## src/rtl/i2c_write_master_if.sv

```systemverilog
// i2c_write_master_if
//
// Bundles the request/status handshake and the I2C pad signals of
// i2c_write_master so the master and its requester share one port.
//
// Signals:
//   start    request pulse from the configuration sequencer
//   wdata    bytes to send, first byte in the top 8 bits, MSB first
//   len      number of bytes to send (1..NBYTES)
//   sda_in   synchronised SDA pad value
//   scl      SCL drive (push-pull)
//   sda_out  SDA drive value
//   sda_ts   1 = release SDA (high-Z)
//   busy     transaction in progress
//   done     one-cycle completion pulse
//   ack_err  NACK seen in the last transaction
//   retries  restarts used in the last transaction (only with I2C_RETRY_EN)
//
// Modports:
//   master  the I2C write master itself
//   slave   the requester / pad side that drives the request and sda_in
//
// Optional feature macro: I2C_RETRY_EN adds the MAX_RETRY parameter and the
// retries signal.
interface i2c_write_master_if #(
    parameter int NBYTES = 3
`ifdef I2C_RETRY_EN
    ,
    parameter int MAX_RETRY = 3
`endif
);
    localparam int LW = $clog2(NBYTES + 1);

    logic                  start;
    logic [8*NBYTES-1:0]   wdata;
    logic [LW-1:0]         len;
    logic                  sda_in;
    logic                  scl;
    logic                  sda_out;
    logic                  sda_ts;
    logic                  busy;
    logic                  done;
    logic                  ack_err;
`ifdef I2C_RETRY_EN
    logic [$clog2(MAX_RETRY+1)-1:0] retries;
`endif

    modport master (
        input  start,
        input  wdata,
        input  len,
        input  sda_in,
        output scl,
        output sda_out,
        output sda_ts,
        output busy,
        output done,
        output ack_err
`ifdef I2C_RETRY_EN
        ,
        output retries
`endif
    );

    modport slave (
        output start,
        output wdata,
        output len,
        output sda_in,
        input  scl,
        input  sda_out,
        input  sda_ts,
        input  busy,
        input  done,
        input  ack_err
`ifdef I2C_RETRY_EN
        ,
        input  retries
`endif
    );
endinterface

```

## src/rtl/i2c_write_master.sv

```systemverilog
// i2c_write_master
//
// I2C write master for codec bring-up. Each accepted request produces one
// START / N-byte write / STOP transaction and checks the slave ACK after
// every byte. SCL is driven push-pull; SDA is an open-drain pair where the
// pad resolves as FPGA_I2C_SDAT = sda_ts ? Z : sda_out.
//
// Ports:
//   clk    system clock, all logic on the rising edge
//   reset  synchronous active-high reset
//   bus    i2c_write_master_if.master: start/wdata/len request, sda_in pad
//          input, scl/sda_out/sda_ts pad drive, busy/done/ack_err status
//          (plus retries with I2C_RETRY_EN)
//
// Parameters:
//   NBYTES     maximum bytes per transaction including the address byte
//   CLK_DIV    clk cycles per quarter SCL period (>= 2)
//   MAX_RETRY  restarts after a NACK (only with I2C_RETRY_EN)
//
// Optional feature macro: I2C_RETRY_EN. When defined, a NACKed transaction
// is restarted from byte 0 after STOP and four idle phases, up to MAX_RETRY
// times, and the retries count is reported on the interface.
module i2c_write_master #(
    parameter int NBYTES  = 3,
    parameter int CLK_DIV = 125
`ifdef I2C_RETRY_EN
    ,
    parameter int MAX_RETRY = 3
`endif
) (
    input  logic               clk,
    input  logic               reset,
    i2c_write_master_if.master bus
);
    localparam int LW = $clog2(NBYTES + 1);
    localparam int QW = $clog2(CLK_DIV);
    localparam int DW = 8 * NBYTES;
`ifdef I2C_RETRY_EN
    localparam int RW = $clog2(MAX_RETRY + 1);
`endif

    // Every non-idle state lasts exactly one quarter tick; the bit and ACK
    // slots are spelled out as four states each so the bus levels follow
    // directly from the state.
    typedef enum logic [4:0] {
        S_IDLE,
        S_START1,
        S_START2,
        S_BQ0,
        S_BQ1,
        S_BQ2,
        S_BQ3,
        S_AQ0,
        S_AQ1,
        S_AQ2,
        S_AQ3,
        S_STOP1,
        S_STOP2,
        S_STOP3,
        S_RWAIT,
        S_DONE
    } state_t;

    state_t          state_q, state_d;
    logic [QW-1:0]   q_cnt_q, q_cnt_d;
    logic [2:0]      bit_cnt_q, bit_cnt_d;
    logic [LW-1:0]   byte_cnt_q, byte_cnt_d;
    logic [LW-1:0]   len_q, len_d;
    logic [DW-1:0]   shreg_q, shreg_d;
    logic            nack_q, nack_d;
    logic            ack_err_q, ack_err_d;
    logic            scl_q, scl_d;
    logic            sda_out_q, sda_out_d;
    logic            sda_ts_q, sda_ts_d;
    logic            busy_q, busy_d;
    logic            done_q, done_d;
    logic            tick;
    logic            accept;
    logic            last_attempt;
    logic            data_bit;
`ifdef I2C_RETRY_EN
    logic [DW-1:0]   wdata_q, wdata_d;
    logic [RW-1:0]   retry_cnt_q, retry_cnt_d;
`endif

    assign accept = bus.start && (bus.len != '0) && (bus.len <= LW'(NBYTES));

    // A NACK only counts as a reportable error when no restart remains.
`ifdef I2C_RETRY_EN
    assign last_attempt = (retry_cnt_q == RW'(MAX_RETRY));
`else
    assign last_attempt = 1'b1;
`endif

    // State register plus the registered pad and status outputs. Outputs are
    // registered from the next-state decode so SCL/SDA never glitch.
    always_ff @(posedge clk) begin
        if (reset) begin
            state_q    <= S_IDLE;
            q_cnt_q    <= '0;
            bit_cnt_q  <= '0;
            byte_cnt_q <= '0;
            len_q      <= '0;
            shreg_q    <= '0;
            nack_q     <= 1'b0;
            ack_err_q  <= 1'b0;
            scl_q      <= 1'b1;
            sda_out_q  <= 1'b1;
            sda_ts_q   <= 1'b1;
            busy_q     <= 1'b0;
            done_q     <= 1'b0;
`ifdef I2C_RETRY_EN
            wdata_q    <= '0;
            retry_cnt_q <= '0;
`endif
        end else begin
            state_q    <= state_d;
            q_cnt_q    <= q_cnt_d;
            bit_cnt_q  <= bit_cnt_d;
            byte_cnt_q <= byte_cnt_d;
            len_q      <= len_d;
            shreg_q    <= shreg_d;
            nack_q     <= nack_d;
            ack_err_q  <= ack_err_d;
            scl_q      <= scl_d;
            sda_out_q  <= sda_out_d;
            sda_ts_q   <= sda_ts_d;
            busy_q     <= busy_d;
            done_q     <= done_d;
`ifdef I2C_RETRY_EN
            wdata_q    <= wdata_d;
            retry_cnt_q <= retry_cnt_d;
`endif
        end
    end

    // Next-state logic. Phase changes happen on the last cycle of a quarter
    // tick; the ACK is sampled on the last cycle of its Q2 phase and acted on
    // at the end of Q3. The shift register moves one bit at the end of each
    // bit slot, so after eight shifts the next byte sits at the top.
    always_comb begin
        tick       = (q_cnt_q == QW'(CLK_DIV - 1));
        state_d    = state_q;
        bit_cnt_d  = bit_cnt_q;
        byte_cnt_d = byte_cnt_q;
        len_d      = len_q;
        shreg_d    = shreg_q;
        nack_d     = nack_q;
        ack_err_d  = ack_err_q;
`ifdef I2C_RETRY_EN
        wdata_d     = wdata_q;
        retry_cnt_d = retry_cnt_q;
`endif

        case (state_q)
            S_IDLE: begin
                if (accept) begin
                    state_d    = S_START1;
                    len_d      = bus.len;
                    shreg_d    = bus.wdata;
                    bit_cnt_d  = '0;
                    byte_cnt_d = '0;
                    nack_d     = 1'b0;
                    ack_err_d  = 1'b0;
`ifdef I2C_RETRY_EN
                    wdata_d     = bus.wdata;
                    retry_cnt_d = '0;
`endif
                end
            end
            S_START1: if (tick) state_d = S_START2;
            S_START2: if (tick) state_d = S_BQ0;
            S_BQ0:    if (tick) state_d = S_BQ1;
            S_BQ1:    if (tick) state_d = S_BQ2;
            S_BQ2:    if (tick) state_d = S_BQ3;
            S_BQ3: begin
                if (tick) begin
                    shreg_d = shreg_q << 1;
                    if (bit_cnt_q == 3'd7) begin
                        bit_cnt_d = '0;
                        state_d   = S_AQ0;
                    end else begin
                        bit_cnt_d = bit_cnt_q + 3'd1;
                        state_d   = S_BQ0;
                    end
                end
            end
            S_AQ0: if (tick) state_d = S_AQ1;
            S_AQ1: if (tick) state_d = S_AQ2;
            S_AQ2: begin
                if (tick) begin
                    nack_d  = bus.sda_in;
                    state_d = S_AQ3;
                    if (bus.sda_in && last_attempt) ack_err_d = 1'b1;
                end
            end
            S_AQ3: begin
                if (tick) begin
                    if (nack_q || (byte_cnt_q == len_q - LW'(1))) begin
                        state_d = S_STOP1;
                    end else begin
                        byte_cnt_d = byte_cnt_q + LW'(1);
                        state_d    = S_BQ0;
                    end
                end
            end
            S_STOP1: if (tick) state_d = S_STOP2;
            S_STOP2: if (tick) state_d = S_STOP3;
            S_STOP3: begin
                if (tick) begin
`ifdef I2C_RETRY_EN
                    if (nack_q && !last_attempt) begin
                        retry_cnt_d = retry_cnt_q + RW'(1);
                        bit_cnt_d   = '0;
                        state_d     = S_RWAIT;
                    end else begin
                        state_d = S_DONE;
                    end
`else
                    state_d = S_DONE;
`endif
                end
            end
            S_RWAIT: begin
`ifdef I2C_RETRY_EN
                // Four idle phases, counted with the otherwise unused bit counter.
                if (tick) begin
                    if (bit_cnt_q == 3'd3) begin
                        bit_cnt_d  = '0;
                        byte_cnt_d = '0;
                        shreg_d    = wdata_q;
                        nack_d     = 1'b0;
                        state_d    = S_START1;
                    end else begin
                        bit_cnt_d = bit_cnt_q + 3'd1;
                    end
                end
`else
                state_d = S_IDLE;
`endif
            end
            S_DONE:  state_d = S_IDLE;
            default: state_d = S_IDLE;
        endcase

        // The quarter counter only runs while a transaction is in flight.
        if (state_q == S_IDLE || state_q == S_DONE || tick) begin
            q_cnt_d = '0;
        end else begin
            q_cnt_d = q_cnt_q + QW'(1);
        end

        // Bus levels for the state being entered. A data bit of 1 is sent by
        // releasing SDA, which the open-drain pair reads as sda_ts = bit.
        data_bit  = shreg_d[DW-1];
        scl_d     = 1'b1;
        sda_out_d = 1'b1;
        sda_ts_d  = 1'b1;
        busy_d    = 1'b1;
        done_d    = 1'b0;
        case (state_d)
            S_IDLE:   busy_d = 1'b0;
            S_START1: sda_ts_d = 1'b0;
            S_START2: begin
                sda_ts_d  = 1'b0;
                sda_out_d = 1'b0;
            end
            S_BQ0, S_BQ1: begin
                scl_d     = 1'b0;
                sda_ts_d  = data_bit;
                sda_out_d = data_bit;
            end
            S_BQ2, S_BQ3: begin
                sda_ts_d  = data_bit;
                sda_out_d = data_bit;
            end
            S_AQ0, S_AQ1: scl_d = 1'b0;
            S_STOP1: begin
                scl_d     = 1'b0;
                sda_ts_d  = 1'b0;
                sda_out_d = 1'b0;
            end
            S_STOP2: begin
                sda_ts_d  = 1'b0;
                sda_out_d = 1'b0;
            end
            S_DONE: begin
                busy_d = 1'b0;
                done_d = 1'b1;
            end
            default: ;
        endcase
    end

    assign bus.scl     = scl_q;
    assign bus.sda_out = sda_out_q;
    assign bus.sda_ts  = sda_ts_q;
    assign bus.busy    = busy_q;
    assign bus.done    = done_q;
    assign bus.ack_err = ack_err_q;
`ifdef I2C_RETRY_EN
    assign bus.retries = retry_cnt_q;
`endif
endmodule

```

## src/flat_wrapper.sv

```systemverilog
// flat-port wrapper written by rule: the top's interface ports become plain ports
module i2c_write_master_flat 
#(
    parameter int NBYTES  = 3,
    parameter int CLK_DIV = 125

)
  (clk, reset, bus_start, bus_wdata, bus_len, bus_sda_in, bus_scl, bus_sda_out, bus_sda_ts, bus_busy, bus_done, bus_ack_err);
  i2c_write_master_if #(.NBYTES(NBYTES)) bus_i ();
  input  logic clk;
  input  logic reset;
  input wire logic [$bits(bus_i.start)-1:0] bus_start;
  input wire logic [$bits(bus_i.wdata)-1:0] bus_wdata;
  input wire logic [$bits(bus_i.len)-1:0] bus_len;
  input wire logic [$bits(bus_i.sda_in)-1:0] bus_sda_in;
  output wire logic [$bits(bus_i.scl)-1:0] bus_scl;
  output wire logic [$bits(bus_i.sda_out)-1:0] bus_sda_out;
  output wire logic [$bits(bus_i.sda_ts)-1:0] bus_sda_ts;
  output wire logic [$bits(bus_i.busy)-1:0] bus_busy;
  output wire logic [$bits(bus_i.done)-1:0] bus_done;
  output wire logic [$bits(bus_i.ack_err)-1:0] bus_ack_err;
  assign bus_i.start = bus_start;
  assign bus_i.wdata = bus_wdata;
  assign bus_i.len = bus_len;
  assign bus_i.sda_in = bus_sda_in;
  assign bus_scl = bus_i.scl;
  assign bus_sda_out = bus_i.sda_out;
  assign bus_sda_ts = bus_i.sda_ts;
  assign bus_busy = bus_i.busy;
  assign bus_done = bus_i.done;
  assign bus_ack_err = bus_i.ack_err;
  i2c_write_master #(.NBYTES(NBYTES), .CLK_DIV(CLK_DIV)) u_core (.clk(clk), .reset(reset), .bus(bus_i));
endmodule
```

## config.mk

```make
export PLATFORM = ihp-sg13g2
export DESIGN_NAME = i2c_write_master_flat
export DESIGN_NICKNAME = d
export VERILOG_FILES = /design/src/rtl/i2c_write_master_if.sv /design/src/rtl/i2c_write_master.sv /design/src/flat_wrapper.sv
export SDC_FILE = /design/constraint.sdc
export NUM_CORES = 1
export LEC_CHECK = 0
export ABC_CLOCK_PERIOD_IN_PS = 2000
export BUFFER_PORTS_ARGS = -buffer_cell sg13g2_buf_2
export CORE_MARGIN = 35
export CORE_UTILIZATION = 45
export CTS_CLUSTER_DIAMETER = 80
export DETAILED_ROUTE_END_ITERATION = 8
export GPL_TIMING_DRIVEN = 0
export PLACE_DENSITY_LB_ADDON = 0.12
export SETUP_SLACK_MARGIN = 0.02
export SYNTH_ARGS = -nofsm -noshare
export SYNTH_HDL_FRONTEND = slang
export SYNTH_SLANG_ARGS = --single-unit
```

## constraint.sdc

```tcl
create_clock -name clk -period 2 [get_ports clk]
set_clock_uncertainty 0.1 [all_clocks]
set_input_delay 0.6 -clock clk [delete_from_list [all_inputs] [get_ports clk]]
set_output_delay 0.6 -clock clk [all_outputs]
set_load 0.005 [all_outputs]
```

## ihp-sg13g2_excerpts/config.mk

```make
# Some lines of ihp-sg13g2/config.mk
# A value set with ?= is a default, which the design's own settings replace.
export DONT_USE_CELLS += \
sg13g2_lgcp_1 \
sg13g2_sighold \
sg13g2_slgcp_1 \
sg13g2_dfrbp_2
export CORE_MARGIN ?= 17.5
export PLACE_DENSITY ?= 0.65
export MIN_ROUTING_LAYER    ?= Metal2
export MAX_ROUTING_LAYER    ?= Metal5
```

## ihp-sg13g2_excerpts/tech.lef

```lef
# Some lines of ihp-sg13g2/lef/sg13g2_tech.lef
LAYER Metal1
  TYPE ROUTING ;
  DIRECTION HORIZONTAL ;
  PITCH 0.42 ;
  WIDTH 0.16 ;
END Metal1
LAYER Metal2
  TYPE ROUTING ;
  DIRECTION VERTICAL ;
  PITCH 0.48 ;
  WIDTH 0.20 ;
END Metal2
LAYER Metal3
  TYPE ROUTING ;
  DIRECTION HORIZONTAL ;
  PITCH 0.42 ;
  WIDTH 0.20 ;
END Metal3
LAYER Metal4
  TYPE ROUTING ;
  DIRECTION VERTICAL ;
  PITCH 0.48 ;
  WIDTH 0.20 ;
END Metal4
LAYER Metal5
  TYPE ROUTING ;
  DIRECTION HORIZONTAL ;
  PITCH 0.42 ;
  WIDTH 0.20 ;
END Metal5
# Some lines of ihp-sg13g2/lef/sg13g2_stdcell.lef
SITE CoreSite
  CLASS CORE ;
  SIZE 0.48 BY 3.78 ;
END CoreSite
```

## ihp-sg13g2_excerpts/setRC.tcl

```tcl
# Some lines of ihp-sg13g2/setRC.tcl
# Resistance in kohm and capacitance in pF, per um of wire. Final timing uses extracted values instead.
set_layer_rc -layer Metal2 -resistance 2.53519E-03 -capacitance 1.69121E-04
set_layer_rc -layer Metal3 -resistance 1.54329E-03 -capacitance 1.82832E-04
set_layer_rc -layer Metal4 -resistance 6.31424E-04 -capacitance 1.66454E-04
set_layer_rc -layer Metal5 -resistance 6.84051E-04 -capacitance 8.57431E-05
set_wire_rc -signal -resistance 2.07259E-03 -capacitance 1.73072E-04
set_wire_rc -clock -resistance 2.48603E-03 -capacitance 1.44812E-04
```

## ihp-sg13g2_excerpts/cells.lib

```liberty
/* An excerpt, not the whole library; the values are those that the flow read. Cells: for some kinds
   of gate, the type with the most instances after synthesis of the first run. Some cells of the
   worst setup path after synthesis of the first run are included. Delay tables are given for some
   arcs of that path, cut to the rows and columns near its slews and loads. Of an arc's conditions,
   only those that set its delay on the path are kept. Further tables are examples, with their first
   few index points only. Other cells, attributes and tables are omitted. */
/* ihp-sg13g2/lib/sg13g2_stdcell_typ_1p20V_25C.lib */
library (sg13g2_stdcell_typ_1p20V_25C) {
  delay_model : table_lookup;
  capacitive_load_unit (1,pf);
  leakage_power_unit : "1pW";
  time_unit : "1ns";
  voltage_unit : "1V";
  nom_temperature : 25;
  nom_voltage : 1.2;
  operating_conditions (sg13g2_stdcell_typ_1p20V_25C) {
    process : 1;
    temperature : 25;
    voltage : 1.2;
  }
  lu_table_template (TIMING_DELAY_7x7ds1) {
    variable_1 : input_net_transition;
    variable_2 : total_output_net_capacitance;
  }
  power_lut_template (passive_POWER_7x1ds1) {
    variable_1 : input_transition_time;
  }
  cell (sg13g2_a21o_1) {
    area : 12.7008;
    pin (X) {
      direction : "output";
      function : "((A1*A2)+B1)";
      max_capacitance : 0.3;
      timing () {
        related_pin : "A2";
        timing_sense : positive_unate;
        timing_type : combinational;
        when : "!B1";
        cell_fall (TIMING_DELAY_7x7ds1) {
          index_1 ("0.0186, 0.0966");
          index_2 ("0.001, 0.0234");
          values ( \
            "0.100553, 0.165033", \
            "0.131804, 0.196942" \
          );
        }
      }
    }
    pin (A1) {
      direction : "input";
      capacitance : 0.00271758;
    }
    pin (A2) {
      direction : "input";
      capacitance : 0.00280734;
    }
    pin (B1) {
      direction : "input";
      capacitance : 0.00263163;
    }
  }
  cell (sg13g2_a21oi_1) {
    area : 9.072;
    cell_leakage_power : 114.477;
    pin (Y) {
      direction : "output";
      function : "!((A1*A2)+B1)";
      max_capacitance : 0.3;
    }
    pin (A1) {
      direction : "input";
      capacitance : 0.00301392;
    }
    pin (A2) {
      direction : "input";
      capacitance : 0.00304949;
    }
    pin (B1) {
      direction : "input";
      capacitance : 0.00287829;
    }
  }
  cell (sg13g2_a21oi_2) {
    area : 14.5152;
    pin (Y) {
      direction : "output";
      function : "!((A1*A2)+B1)";
      max_capacitance : 0.6;
      timing () {
        related_pin : "B1";
        timing_sense : negative_unate;
        timing_type : combinational;
        when : "(A1 * !A2)";
        cell_rise (TIMING_DELAY_7x7ds1) {
          index_1 ("0.0186, 0.0966");
          index_2 ("0.001, 0.0468");
          values ( \
            "0.0401992, 0.177198", \
            "0.0660543, 0.212434" \
          );
        }
      }
    }
    pin (A1) {
      direction : "input";
      capacitance : 0.00581304;
    }
    pin (A2) {
      direction : "input";
      capacitance : 0.00608028;
    }
    pin (B1) {
      direction : "input";
      capacitance : 0.00564011;
    }
  }
  cell (sg13g2_buf_8) {
    area : 23.5872;
    pin (X) {
      direction : "output";
      function : "A";
      max_capacitance : 2.4;
      timing () {
        related_pin : "A";
        timing_sense : positive_unate;
        timing_type : combinational;
        cell_fall (TIMING_DELAY_7x7ds1) {
          index_1 ("0.0186, 0.0966");
          index_2 ("0.001, 0.1872");
          values ( \
            "0.0630408, 0.128584", \
            "0.100198, 0.166951" \
          );
        }
      }
    }
    pin (A) {
      direction : "input";
      capacitance : 0.00856578;
    }
  }
  cell (sg13g2_dfrbpq_1) {
    area : 48.9888;
    cell_leakage_power : 510.516;
    pin (Q) {
      direction : "output";
      function : "IQ";
      max_capacitance : 0.3;
    }
    pin (CLK) {
      direction : "input";
      capacitance : 0.00276968;
      internal_power () {
        rise_power (passive_POWER_7x1ds1) {
          index_1 ("0.0186, 0.0966");
          values ( \
            "0.0110468, 0.0106605" \
          );
        }
      }
    }
    pin (D) {
      direction : "input";
      capacitance : 0.00141962;
    }
    pin (RESET_B) {
      direction : "input";
      capacitance : 0.00508666;
    }
    ff (IQ,IQN) {
      clear : "RESET_B'";
      clocked_on : "CLK";
      next_state : "D";
    }
  }
  cell (sg13g2_mux2_1) {
    area : 18.144;
    pin (X) {
      direction : "output";
      function : "(!S*A0)+(S*A1)";
      max_capacitance : 0.3;
      timing () {
        related_pin : "S";
        timing_sense : negative_unate;
        timing_type : combinational;
        when : "(A0 * !A1)";
        cell_fall (TIMING_DELAY_7x7ds1) {
          index_1 ("0.0966, 0.174");
          index_2 ("0.001, 0.0234");
          values ( \
            "0.171992, 0.237997", \
            "0.193266, 0.259153" \
          );
        }
      }
    }
    pin (A0) {
      direction : "input";
      capacitance : 0.00278055;
    }
    pin (A1) {
      direction : "input";
      capacitance : 0.00288461;
    }
    pin (S) {
      direction : "input";
      capacitance : 0.00505031;
    }
  }
  cell (sg13g2_nand2_1) {
    area : 7.2576;
    cell_leakage_power : 81.2456;
    pin (Y) {
      direction : "output";
      function : "!(A*B)";
      max_capacitance : 0.3;
    }
    pin (A) {
      direction : "input";
      capacitance : 0.00288593;
    }
    pin (B) {
      direction : "input";
      capacitance : 0.00297812;
    }
  }
  cell (sg13g2_nor2_1) {
    area : 7.2576;
    cell_leakage_power : 82.9235;
    pin (Y) {
      direction : "output";
      function : "!(A+B)";
      max_capacitance : 0.3;
      timing () {
        related_pin : "B";
        timing_sense : negative_unate;
        timing_type : combinational;
        cell_fall (TIMING_DELAY_7x7ds1) {
          index_1 ("0.0966, 0.174");
          index_2 ("0.001, 0.0234");
          values ( \
            "0.0431965, 0.119781", \
            "0.0545436, 0.154157" \
          );
        }
      }
    }
    pin (A) {
      direction : "input";
      capacitance : 0.00304068;
    }
    pin (B) {
      direction : "input";
      capacitance : 0.00291906;
    }
  }
  cell (sg13g2_o21ai_1) {
    area : 9.072;
    pin (Y) {
      direction : "output";
      function : "!((A1+A2)*B1)";
      max_capacitance : 0.3;
      timing () {
        related_pin : "A1";
        timing_sense : negative_unate;
        timing_type : combinational;
        cell_rise (TIMING_DELAY_7x7ds1) {
          index_1 ("0.0186, 0.0966");
          index_2 ("0.001, 0.0234");
          values ( \
            "0.0668415, 0.223627", \
            "0.0953483, 0.256032" \
          );
        }
      }
      timing () {
        related_pin : "B1";
        timing_sense : negative_unate;
        timing_type : combinational;
        when : "(!A1 * A2)";
        cell_rise (TIMING_DELAY_7x7ds1) {
          index_1 ("0.0186, 0.0966, 0.174");
          index_2 ("0.001, 0.0234, 0.039");
          values ( \
            "0.0262113, 0.103863, 0.156151", \
            "0.049992, 0.147256, 0.200681", \
            "0.0625123, 0.18345, 0.241251" \
          );
        }
      }
    }
    pin (A1) {
      direction : "input";
      capacitance : 0.00337155;
    }
    pin (A2) {
      direction : "input";
      capacitance : 0.0033406;
    }
    pin (B1) {
      direction : "input";
      capacitance : 0.00320963;
    }
  }
}
```

### Word level (Yosys, flattened, before mapping)

Index checks and enable logic that the tools add are counted.

| word-level totals | value |
|---|---|
| output and inout bits | 6 |
| register bits | 50 |

| operators by class | value |
|---|---|
| equality and inequality tests | 34 |
| multiplexer cells | 39 |
| reductions and logical operators | 21 |
| add/sub/neg operators | 4 |

Operators by type and width:

| operator | number |
|---|---|
| 5-bit two-way mux | 14 |
| 5-bit case mux with 14 select lines | 1 |
| 5-bit by 4-bit == test with 1-bit output (second input constant) | 11 |
| 24-bit two-way mux | 2 |
| 24-bit case mux with 2 select lines | 1 |
| 5-bit by 3-bit == test with 1-bit output (second input constant) | 8 |
| 5-bit by 2-bit == test with 1-bit output (second input constant) | 4 |
| 3-bit two-way mux | 4 |
| 5-bit by 1-bit == test with 1-bit output (second input constant) | 2 |
| 5-bit zero test | 2 |
| 2-bit by 1-bit != test with 1-bit output (second input constant) | 4 |
| 1-bit case mux with 2 select lines | 4 |
| 4-bit AND reduction | 2 |
| 2-bit nonzero test | 4 |
| 4-bit OR reduction | 2 |
| 7-bit by 1-bit adder with 7-bit output (second input constant) | 1 |
| 7-bit == test (second input constant) | 1 |
| 1-bit two-way mux | 7 |
| 2-bit two-way mux | 3 |
| 3-bit case mux with 2 select lines | 1 |
| 3-bit AND reduction | 2 |
| 5-bit OR reduction | 1 |
| 4-bit two-way mux | 1 |
| 2-bit != test (second input constant) | 2 |
| 11 further kinds | 14 |

### Longest topological paths before layout

Gate-level depths: netlist of the first run.

| depth | value |
|---|---|
| word-level depth | 9 |
| depth in mapped cells | 9 |
| mapped depth without buffers | 7 |

### Least setup slack after synthesis of the first run

OpenSTA, ideal clock, no wires.

| timing | value |
|---|---|
| path type | input port to flip-flop |
| start | input bus_len[0] |
| end | register u_core.sda_out_q (netlist: u_core.bus.sda_out) |
| slack | 0.441 ns |
| path buffers | 1 |
| data arrival time | 1.330 ns |
| cell stages on the path | 7 |
| cell sequence | o21ai_1 nor2_1 buf_8 a21oi_2 mux2_1 a21o_1 o21ai_1 |

| on the way | value |
|---|---|
| cells in the longest elaborated chain, start to end | 7 |

Ends and longest elaborated chain:

| element | RTL line | RTL |
|---|---|---|
| start: declaration | flat_wrapper.sv:14 | `input wire logic [$bits(bus_i.len)-1:0] bus_len;` |
| 2-bit nonzero test (*) | i2c_write_master.sv:86 | `assign accept = bus.start && (bus.len != '0) && (bus.len <= LW'(NBYTES));` |
| 1-bit logical AND (*) | i2c_write_master.sv:86 |  |
| 5-bit two-way mux | i2c_write_master.sv:157 | `if (accept) begin` |
| 5-bit case mux with 14 select lines | i2c_write_master.sv:155 | `case (state_q)` |
| 5-bit by 2-bit == test with 1-bit output (tied with other cells) | i2c_write_master.sv:261 | `case (state_d)` |
| 4-bit OR reduction (no line) / 3-bit OR reduction (equally long branches) | -- |  |
| 1-bit case mux with 2 select lines (*) | i2c_write_master.sv:261 |  |
| end signal: assignment | i2c_write_master.sv:126 | `sda_out_q <= sda_out_d;` |
| end: declaration | i2c_write_master.sv:73 | `logic sda_out_q, sda_out_d;` |

Mark *: on every way between the ends. The rest lies on a longest branch, timed or not. The select of a mux whose other input is x is not followed.
A chain may end at the register's enable or synchronous reset.

### Worst setup path after layout of the first run

| timing | value |
|---|---|
| start | register u_core.state_q[0] |
| end | register u_core.bit_cnt_q[0] |

| on the way | value |
|---|---|
| cells in the longest elaborated chain, start to end | 3 |

Ends and longest elaborated chain:

| element | RTL line | RTL |
|---|---|---|
| start: declaration | i2c_write_master.sv:64 | `state_t state_q, state_d;` |
| start signal: assignment | i2c_write_master.sv:117 | `state_q <= state_d;` |
| 5-bit by 3-bit == test with 1-bit output / 5-bit zero test (equally long branches) | i2c_write_master.sv:155 |  |
| 2-bit by 1-bit != test with 1-bit output (no line) / 2-bit nonzero test (equally long branches) | -- |  |
| 3-bit AND reduction (no line) | -- |  |
| end signal: assignment | i2c_write_master.sv:119 | `bit_cnt_q <= bit_cnt_d;` |
| end: declaration | i2c_write_master.sv:66 | `logic [2:0] bit_cnt_q, bit_cnt_d;` |

Parallel ways exist; a longest one is shown, timed or not.

### The excerpt's cells in the synthesized netlist of the first run

Instances and area:

| cell | number | area of all instances (um2) |
|---|---|---|
| dfrbpq_1 | 49 | 2,400.5 |
| a21oi_1 | 38 | 344.7 |
| nand2_1 | 34 | 246.8 |
| nor2_1 | 25 | 181.4 |
| o21ai_1 | 14 | 127.0 |
| buf_8 | 5 | 117.9 |
| mux2_1 | 4 | 72.6 |
| a21o_1 | 3 | 38.1 |
| a21oi_2 | 1 | 14.5 |
| other types (25) | 106 | 1,093.1 |
| total | 279 | 4,636.7 |

### Cell delays on the worst setup path before layout of the first run

OpenSTA, ideal clock, no wires.

| start of the path | value |
|---|---|
| path type | input port to flip-flop |
| input arrival | 0.6000 ns |

Arcs:

| cell | pins | edge in and out | slew at the input (ns) | fanout | output load (pF) | arc delay (ns) | arrival at the output (ns) |
|---|---|---|---|---|---|---|---|
| o21ai_1 | A1 -> Y | fall -> rise | 0.0000 | 3 | 0.0089 | 0.1148 | 0.7148 |
| nor2_1 | B -> Y | rise -> fall | 0.1217 | 1 | 0.0084 | 0.0747 | 0.7895 |
| buf_8 | A -> X | fall -> fall | 0.0521 | 9 | 0.0309 | 0.0896 | 0.8792 |
| a21oi_2 | B1 -> Y | fall -> rise | 0.0282 | 7 | 0.0232 | 0.1104 | 0.9896 |
| mux2_1 | S -> X | rise -> fall | 0.1241 | 1 | 0.0028 | 0.1847 | 1.1743 |
| a21o_1 | A2 -> X | fall -> fall | 0.0360 | 2 | 0.0062 | 0.1226 | 1.2970 |
| o21ai_1 | B1 -> Y | fall -> rise | 0.0371 | 1 | 0.0014 | 0.0334 | 1.3303 |

| end of the path | value |
|---|---|
| data arrival time | 1.3303 ns |
| data required time | 1.7713 ns |
| slack | 0.4410 ns |

==> impl_metrics.env, run 1 <==
export IMPL_clk_pin_slew_ns=0.05
export IMPL_firstDrtPassIters=4
export IMPL_die_x_um=172
export IMPL_coreArea_um2=9950
export IMPL_numCtsBuffers=9
export IMPL_rsz0062_at_grt="false"
export IMPL_root_buffer="buf_4"
export IMPL_drv_slew=0
export IMPL_n_antenna_cell=0
export IMPL_htree_levels=3
export IMPL_slowest_stage="dfrbpq_1"
export IMPL_drc_errors=0
export IMPL_routed_via_density=5.53
export IMPL_cp_start_kind="flip-flop"
export IMPL_ys_types=34
export IMPL_track_usage=0.0427
export IMPL_setup_viol=0
export IMPL_rows=26
export IMPL_dp_cells=377
export IMPL_period_share=0.882
export IMPL_vdd_drop_max_mv=3.24
export IMPL_slew_headroom=0.887
export IMPL_fin_cells=397
export IMPL_synth_top_area_frac=0.518
export IMPL_dieArea_um2=29400
export IMPL_whs_ns=0.205
export IMPL_cpPeakStageDelay_ns=0.19
export IMPL_ys_seq_area_frac=0.518
export IMPL_synth_main_ff_cell="dfrbpq_1"
export IMPL_cts_sinks=49
export IMPL_grt_ovfl_total=0
export IMPL_antenna_found_initial=0
export IMPL_worstPathCellList="buf_8 > buf_1 > nand2b_2 > nor2_1 > inv_1 > nor2_2 > nor2_2 > buf_2 > buf_1 > a21oi_1 > nor2_1"
export IMPL_netlist_area_um2=4640
export IMPL_synthTopCellsByArea="dfrbpq_1 52%, a21oi_1 7.4%, a22oi_1 5.8%, nand2_1 5.3%, nor2_1 3.9%"
export IMPL_pre_cts_slack_ns=-0.121
export IMPL_yosys_area_top_type="dfrbpq_1"
export IMPL_die_y_um=172
export IMPL_grt_max_degree=9
export IMPL_ys_warn_count=1
export IMPL_gp_congestion=0.497
export IMPL_metal3WireLength_mm=3.93
export IMPL_io_pins=36
export IMPL_drt_metal2_wl_mm=5.10
export IMPL_total_power_mw=1.99
export IMPL_leakage_nw=291
export IMPL_drv_fanout=0
export IMPL_vias=2194
export IMPL_worstSetupPathType="flip-flop to flip-flop"
export IMPL_placement_io_buffers=34
export IMPL_worst_pin_slew_ns=0.283
export IMPL_holdBufCountCts=0
export IMPL_area_growth_pct=21.1
export IMPL_nNetsFinal=422
export IMPL_hold_violations=0
export IMPL_arrival_ns=1.78
export IMPL_setup_slack_ns=0.235
export IMPL_drt_wl_total_mm=9.14
export IMPL_period_needed_ns=1.76
export IMPL_critical_path_max_fanout=8
export IMPL_cts_buffer_depth=2
export IMPL_ant_nets=0
export IMPL_grt_pass1_wl_mm=14.2
export IMPL_endpoint_kind="flip-flop"
export IMPL_run_status="completed"
export IMPL_first_iter_violations=119
export IMPL_finalSetupTns_ns=0
export IMPL_clk_latency_ns=0.24
export IMPL_initial_core_util=0.466
export IMPL_drive_gt1_frac=0.166
export IMPL_crit_family="simple AND/OR/NAND/NOR gates"
export IMPL_wire_per_inst_um=23.0
export IMPL_drv_cap=0
export IMPL_fmax_mhz=567
export IMPL_synth_area_per_cell_um2=16.6
export IMPL_critPathBufInv=5
export IMPL_dr_wl_metal4_um=110
export IMPL_tapCellCount=0
export IMPL_grt_pass1_vias=2268
export IMPL_hpwlAfterDp_mm=7.20
export IMPL_netlist_instances=279
export IMPL_cp_required_ns=2.02
export IMPL_cts_tree="built"
export IMPL_power_density_nw_per_um2=355
export IMPL_ys_ff_latch=49
export IMPL_hp_class="flip-flop to flip-flop"
synth_stat cells, types with 3 or more instances:
| cell | n |
|---|---|
| dfrbpq_1 | 49 |
| a21oi_1 | 38 |
| nand2_1 | 34 |
| a22oi_1 | 25 |
| nor2_1 | 25 |
| o21ai_1 | 14 |
| nand3_1 | 11 |
| buf_1 | 7 |
| inv_1 | 7 |
| nor2b_1 | 7 |
| buf_8 | 5 |
| nor3_1 | 5 |
| xnor2_1 | 5 |
| buf_2 | 4 |
| mux2_1 | 4 |
| nand2b_1 | 4 |
| nand4_1 | 4 |
| a21o_1 | 3 |
| buf_4 | 3 |
| nor2_2 | 3 |
| nor4_1 | 3 |
| xor2_1 | 3 |
cells in the final DEF, fill, tap and decap left out, types with 5 or more instances in the layout:
master	n
dfrbpq_1	49
tiehi	49
buf_2	40
a21oi_1	38
nand2_1	34
buf_1	25
nor2_1	25
a22oi_1	25
inv_1	14
o21ai_1	14
buf_4	12
nand3_1	11
nor2b_1	7
buf_8	5
xnor2_1	5
nor3_1	5
where the power goes:
| group | total [mW] | switching, mW | internal (mW) |
|---|---|---|---|
| clock | 0.406 | 0.230 | 0.177 |
| sequential | 1.40 | 0.0164 | 1.38 |
| combinational | 0.192 | 0.104 | 0.0873 |
| total | 1.99 | 0.350 | 1.64 |
timing repair:
item / in CTS / in global routing
setup buffers: 0 / 4
endpoints found under the setup margin: 0 / 14
resized for setup: 0 / 3
final cells by class:
| cell class | instances | area [µm²] |
|---|---|---|
| flip-flops and latches | 49 | 2400 |
| clock inverters | 7 | 38.1 |
| inverters | 7 | 38.1 |
| fillers | 580 | 4340 |
| plain buffers | 19 | 249 |
| clock buffers | 9 | 131 |
| repair buffers | 54 | 457 |
| tie cells | 49 | 356 |
| multi-input cells | 203 | 1950 |
layer usage:
metal,share of wire,GRT usage,vias up
Metal5,0,0,-
Metal3,0.43,0.0660,38
Metal4,0.012,0,0
Metal2,0.56,0.109,955
Metal1,-,-,1201
worst paths after layout:
kind	startpoint	slack (ns)	cells after the start	end
hold reg to reg	u_core.shreg_q[17]	0.21	2	u_core.shreg_q[17]
setup reg to reg	u_core.state_q[0]	0.24	11	u_core.bit_cnt_q[0]
hold / removal	u_core.shreg_q[17]	0.21	2	u_core.shreg_q[17]
setup / recovery	u_core.state_q[0]	0.24	11	u_core.bit_cnt_q[0]
tightest hold or removal path: cells and delay by family, from the launching register on:
family             cells  cell delay, ns
AOI/OAI and AO/OA      1            0.05
and+or+nand+nor        1            0.03
DFF                    1            0.18
per-stage QoR:
step           instance area, µm²  utilization
2_1_floorplan                4990            -
3_3_place_gp                 5290        0.532
3_5_place_dp                 5410        0.544
4_1_cts                      5580        0.561
5_1_grt                      5620        0.564
6_report                     5620        0.564
cells by family after synthesis:
kind of cell | share of synthesized area
AO/OA/AOI/OAI | 0.178
XOR/XNOR | 0.0250
multiplexers | 0.0200
AND/OR/NAND/NOR | 0.196
other | 0.00157
buffers and inverters | 0.0618
flip-flops | 0.518
flip-flops by register name, indices dropped and copies added, names as in the netlist, 2 cells and up:
name / cells
u_core.shreg_q: 24
u_core.q_cnt_q: 7
u_core.state_q: 4
u_core.bit_cnt_q: 3
u_core.byte_cnt_q: 2
u_core.len_q: 2
No activity file was read; power rests on OpenSTA's default activity.
==> run 2: changes to the inputs <==
--- a/config.mk
+++ b/config.mk
@@ -8,3 +8,3 @@
 export ABC_CLOCK_PERIOD_IN_PS = 2000
-export BUFFER_PORTS_ARGS = -buffer_cell sg13g2_buf_2
+export CORE_ASPECT_RATIO = 0.8
 export CORE_MARGIN = 35
@@ -13,2 +13,3 @@
 export DETAILED_ROUTE_END_ITERATION = 8
+export DONT_BUFFER_PORTS = 1
 export GPL_TIMING_DRIVEN = 0
==> constraint.sdc (replaced) <==
create_clock -name clk -period 2 [get_ports clk]
set_clock_uncertainty 0.1 [all_clocks]
set_input_delay 0 -clock clk [delete_from_list [all_inputs] [get_ports clk]]
set_output_delay 0 -clock clk [all_outputs]
set_load 0.005 [all_outputs]
==> impl_metrics.env, run 2 (synthesis gave the netlist of run 1 again) <==
export IMPL_run_status="completed"
export IMPL_antenna_found_initial=0
export IMPL_design_area_um2=5810
export IMPL_period_share=0.926
export IMPL_cts_setup_buffers=0
export IMPL_routed_via_density=5.74
export IMPL_largest_register="u_core.shreg_q"
export IMPL_area_growth_pct=25.2
export IMPL_vias=2245
export IMPL_cts_tree="built"
export IMPL_first_iter_violations=100
export IMPL_place_area_um2=5100
export IMPL_drive_gt1_frac=0.0793
export IMPL_drt_metal2_wl_mm=4.87
export IMPL_tapCellCount=0
export IMPL_worstSetupPathType="flip-flop to flip-flop"
export IMPL_layout_common_cells="49 x dfrbpq_1, 49 x tiehi, 38 x a21oi_1"
export IMPL_finish_utilization=0.590
export IMPL_cts_buffer_depth=2
export IMPL_metal3WireLength_mm=4.22
export IMPL_setup_slack_ns=0.147
export IMPL_pre_cts_slack_ns=0.175
export IMPL_endpoint_kind="flip-flop"
export IMPL_dr_wl_metal4_um=186
export IMPL_drv_slew=0
export IMPL_power_density_nw_per_um2=346
export IMPL_arrival_ns=1.87
export IMPL_htree_levels=3
export IMPL_rsz0062_at_grt="false"
export IMPL_top_regs="u_core.shreg_q (24), u_core.q_cnt_q (7), u_core.state_q (4)"
export IMPL_die_y_um=161
export IMPL_vdd_drop_max_mv=5.21
export IMPL_leakage_nw=283
export IMPL_die_x_um=184
export IMPL_critPathBufInv=6
export IMPL_largest_reg_flops=24
export IMPL_grt_max_degree=9
export IMPL_fmax_mhz=540
export IMPL_drv_fanout=0
export IMPL_hpwlAfterDp_mm=6.94
export IMPL_crit_top_cell="buf_1"
export IMPL_finalSetupTns_ns=0
export IMPL_n_antenna_cell=0
export IMPL_grt_pass1_vias=2288
export IMPL_slew_headroom=0.897
export IMPL_firstDrtPassIters=4
export IMPL_path_depth=10
export IMPL_whs_ns=0.104
export IMPL_io_pins=36
export IMPL_clk_latency_ns=0.24
export IMPL_cts_sinks=49
export IMPL_critical_path_max_fanout=8
export IMPL_cp_required_ns=2.01
export IMPL_dieArea_um2=29500
export IMPL_grt_pass1_wl_mm=14.4
export IMPL_rows=23
export IMPL_worst_pin_slew_ns=0.258
export IMPL_slowest_stage="or4_1"
export IMPL_setup_viol=0
export IMPL_drc_errors=0
export IMPL_period_needed_ns=1.85
export IMPL_crit_family="buffers and inverters"
export IMPL_rr_worst_depth=10
export IMPL_initial_core_util=0.471
export IMPL_cpPeakStageDelay_ns=0.27
export IMPL_track_usage=0.0426
export IMPL_cp_start_kind="flip-flop"
export IMPL_drt_wl_total_mm=9.28
export IMPL_drv_cap=0
export IMPL_nNetsFinal=416
export IMPL_numCtsBuffers=9
export IMPL_ant_nets=0
export IMPL_root_buffer="buf_4"
export IMPL_clk_pin_slew_ns=0.05
export IMPL_n_fill_cell=520
export IMPL_worstPathCellList="buf_8 > buf_1 > or4_1 > nor2_1 > buf_8 > buf_1 > buf_1 > buf_1 > a22oi_1 > a21oi_1"
export IMPL_placement_io_buffers=0
export IMPL_coreArea_um2=9850
export IMPL_hp_class="input pin to flip-flop"
export IMPL_wire_per_inst_um=23.7
export IMPL_gp_congestion=0.487
export IMPL_whs_path_depth=4
export IMPL_hold_violations=0
export IMPL_grt_ovfl_total=0
export IMPL_top_layer_used="Metal4"
run 2: cell types whose count changed in the layout (fill, tap and decap cells not counted), sizes merged:
cell | before | now
dlygate4sd3 | 0 | 32
buf | 82 | 44
run 2: where the power goes:
part,total (mW),switching [mW],internal [mW]
registers,1.40,0.0172,1.38
logic,0.203,0.103,0.0998
clock network,0.409,0.232,0.177
total,2.01,0.353,1.66
run 2: worst register-to-register path: cells and delay by family, from the launching register on:
family	cells	stage delay, ns
DFF	1	0.19
and+or+nand+nor	2	0.38
AOI/OAI and AO/OA	2	0.20
buffers and inverters	6	0.84
run 2: timing repair:
action                                  in CTS  in global routing
endpoints found under the setup margin       0                 15
endpoints found under the hold margin       31                  0
hold buffers                                32                  0
gates resized for setup                      0                  2
run 2: path summary, 6_finish.rpt:
path | start | to | slack (ns)
setup / recovery | u_core.state_q[3] | u_core.shreg_q[14] | 0.15
hold / removal | bus_start | u_core.bus.ack_err | 0.10
setup reg to reg | u_core.state_q[3] | u_core.shreg_q[14] | 0.15
hold reg to reg | u_core.shreg_q[1] | u_core.shreg_q[1] | 0.20
run 2: layout make-up:
class	instances	area, µm²	area share
plain buffers	19	249	0.0428
clock inverters	7	38.1	0.00656
tie cells	49	356	0.0612
flip-flops and latches	49	2400	0.413
clock buffers	9	131	0.0225
inverters	7	38.1	0.00656
repair buffers	48	639	0.110
multi-input cells	203	1960	0.337
run 2: stage by stage:
stage | total power, mW | instances
6_report | 2.01 | 391
5_1_grt | 2.08 | 391
4_1_cts | 2.03 | 391
3_5_place_dp | 1.58 | 343
3_3_place_gp | 1.57 | 327
2_1_floorplan | 1.53 | 327
run 2: routing by layer:
metal	up-vias	GRT usage
Metal1	1188	-
Metal2	1004	0.104
Metal3	53	0.0701
Metal4	0	0
Metal5	-	0
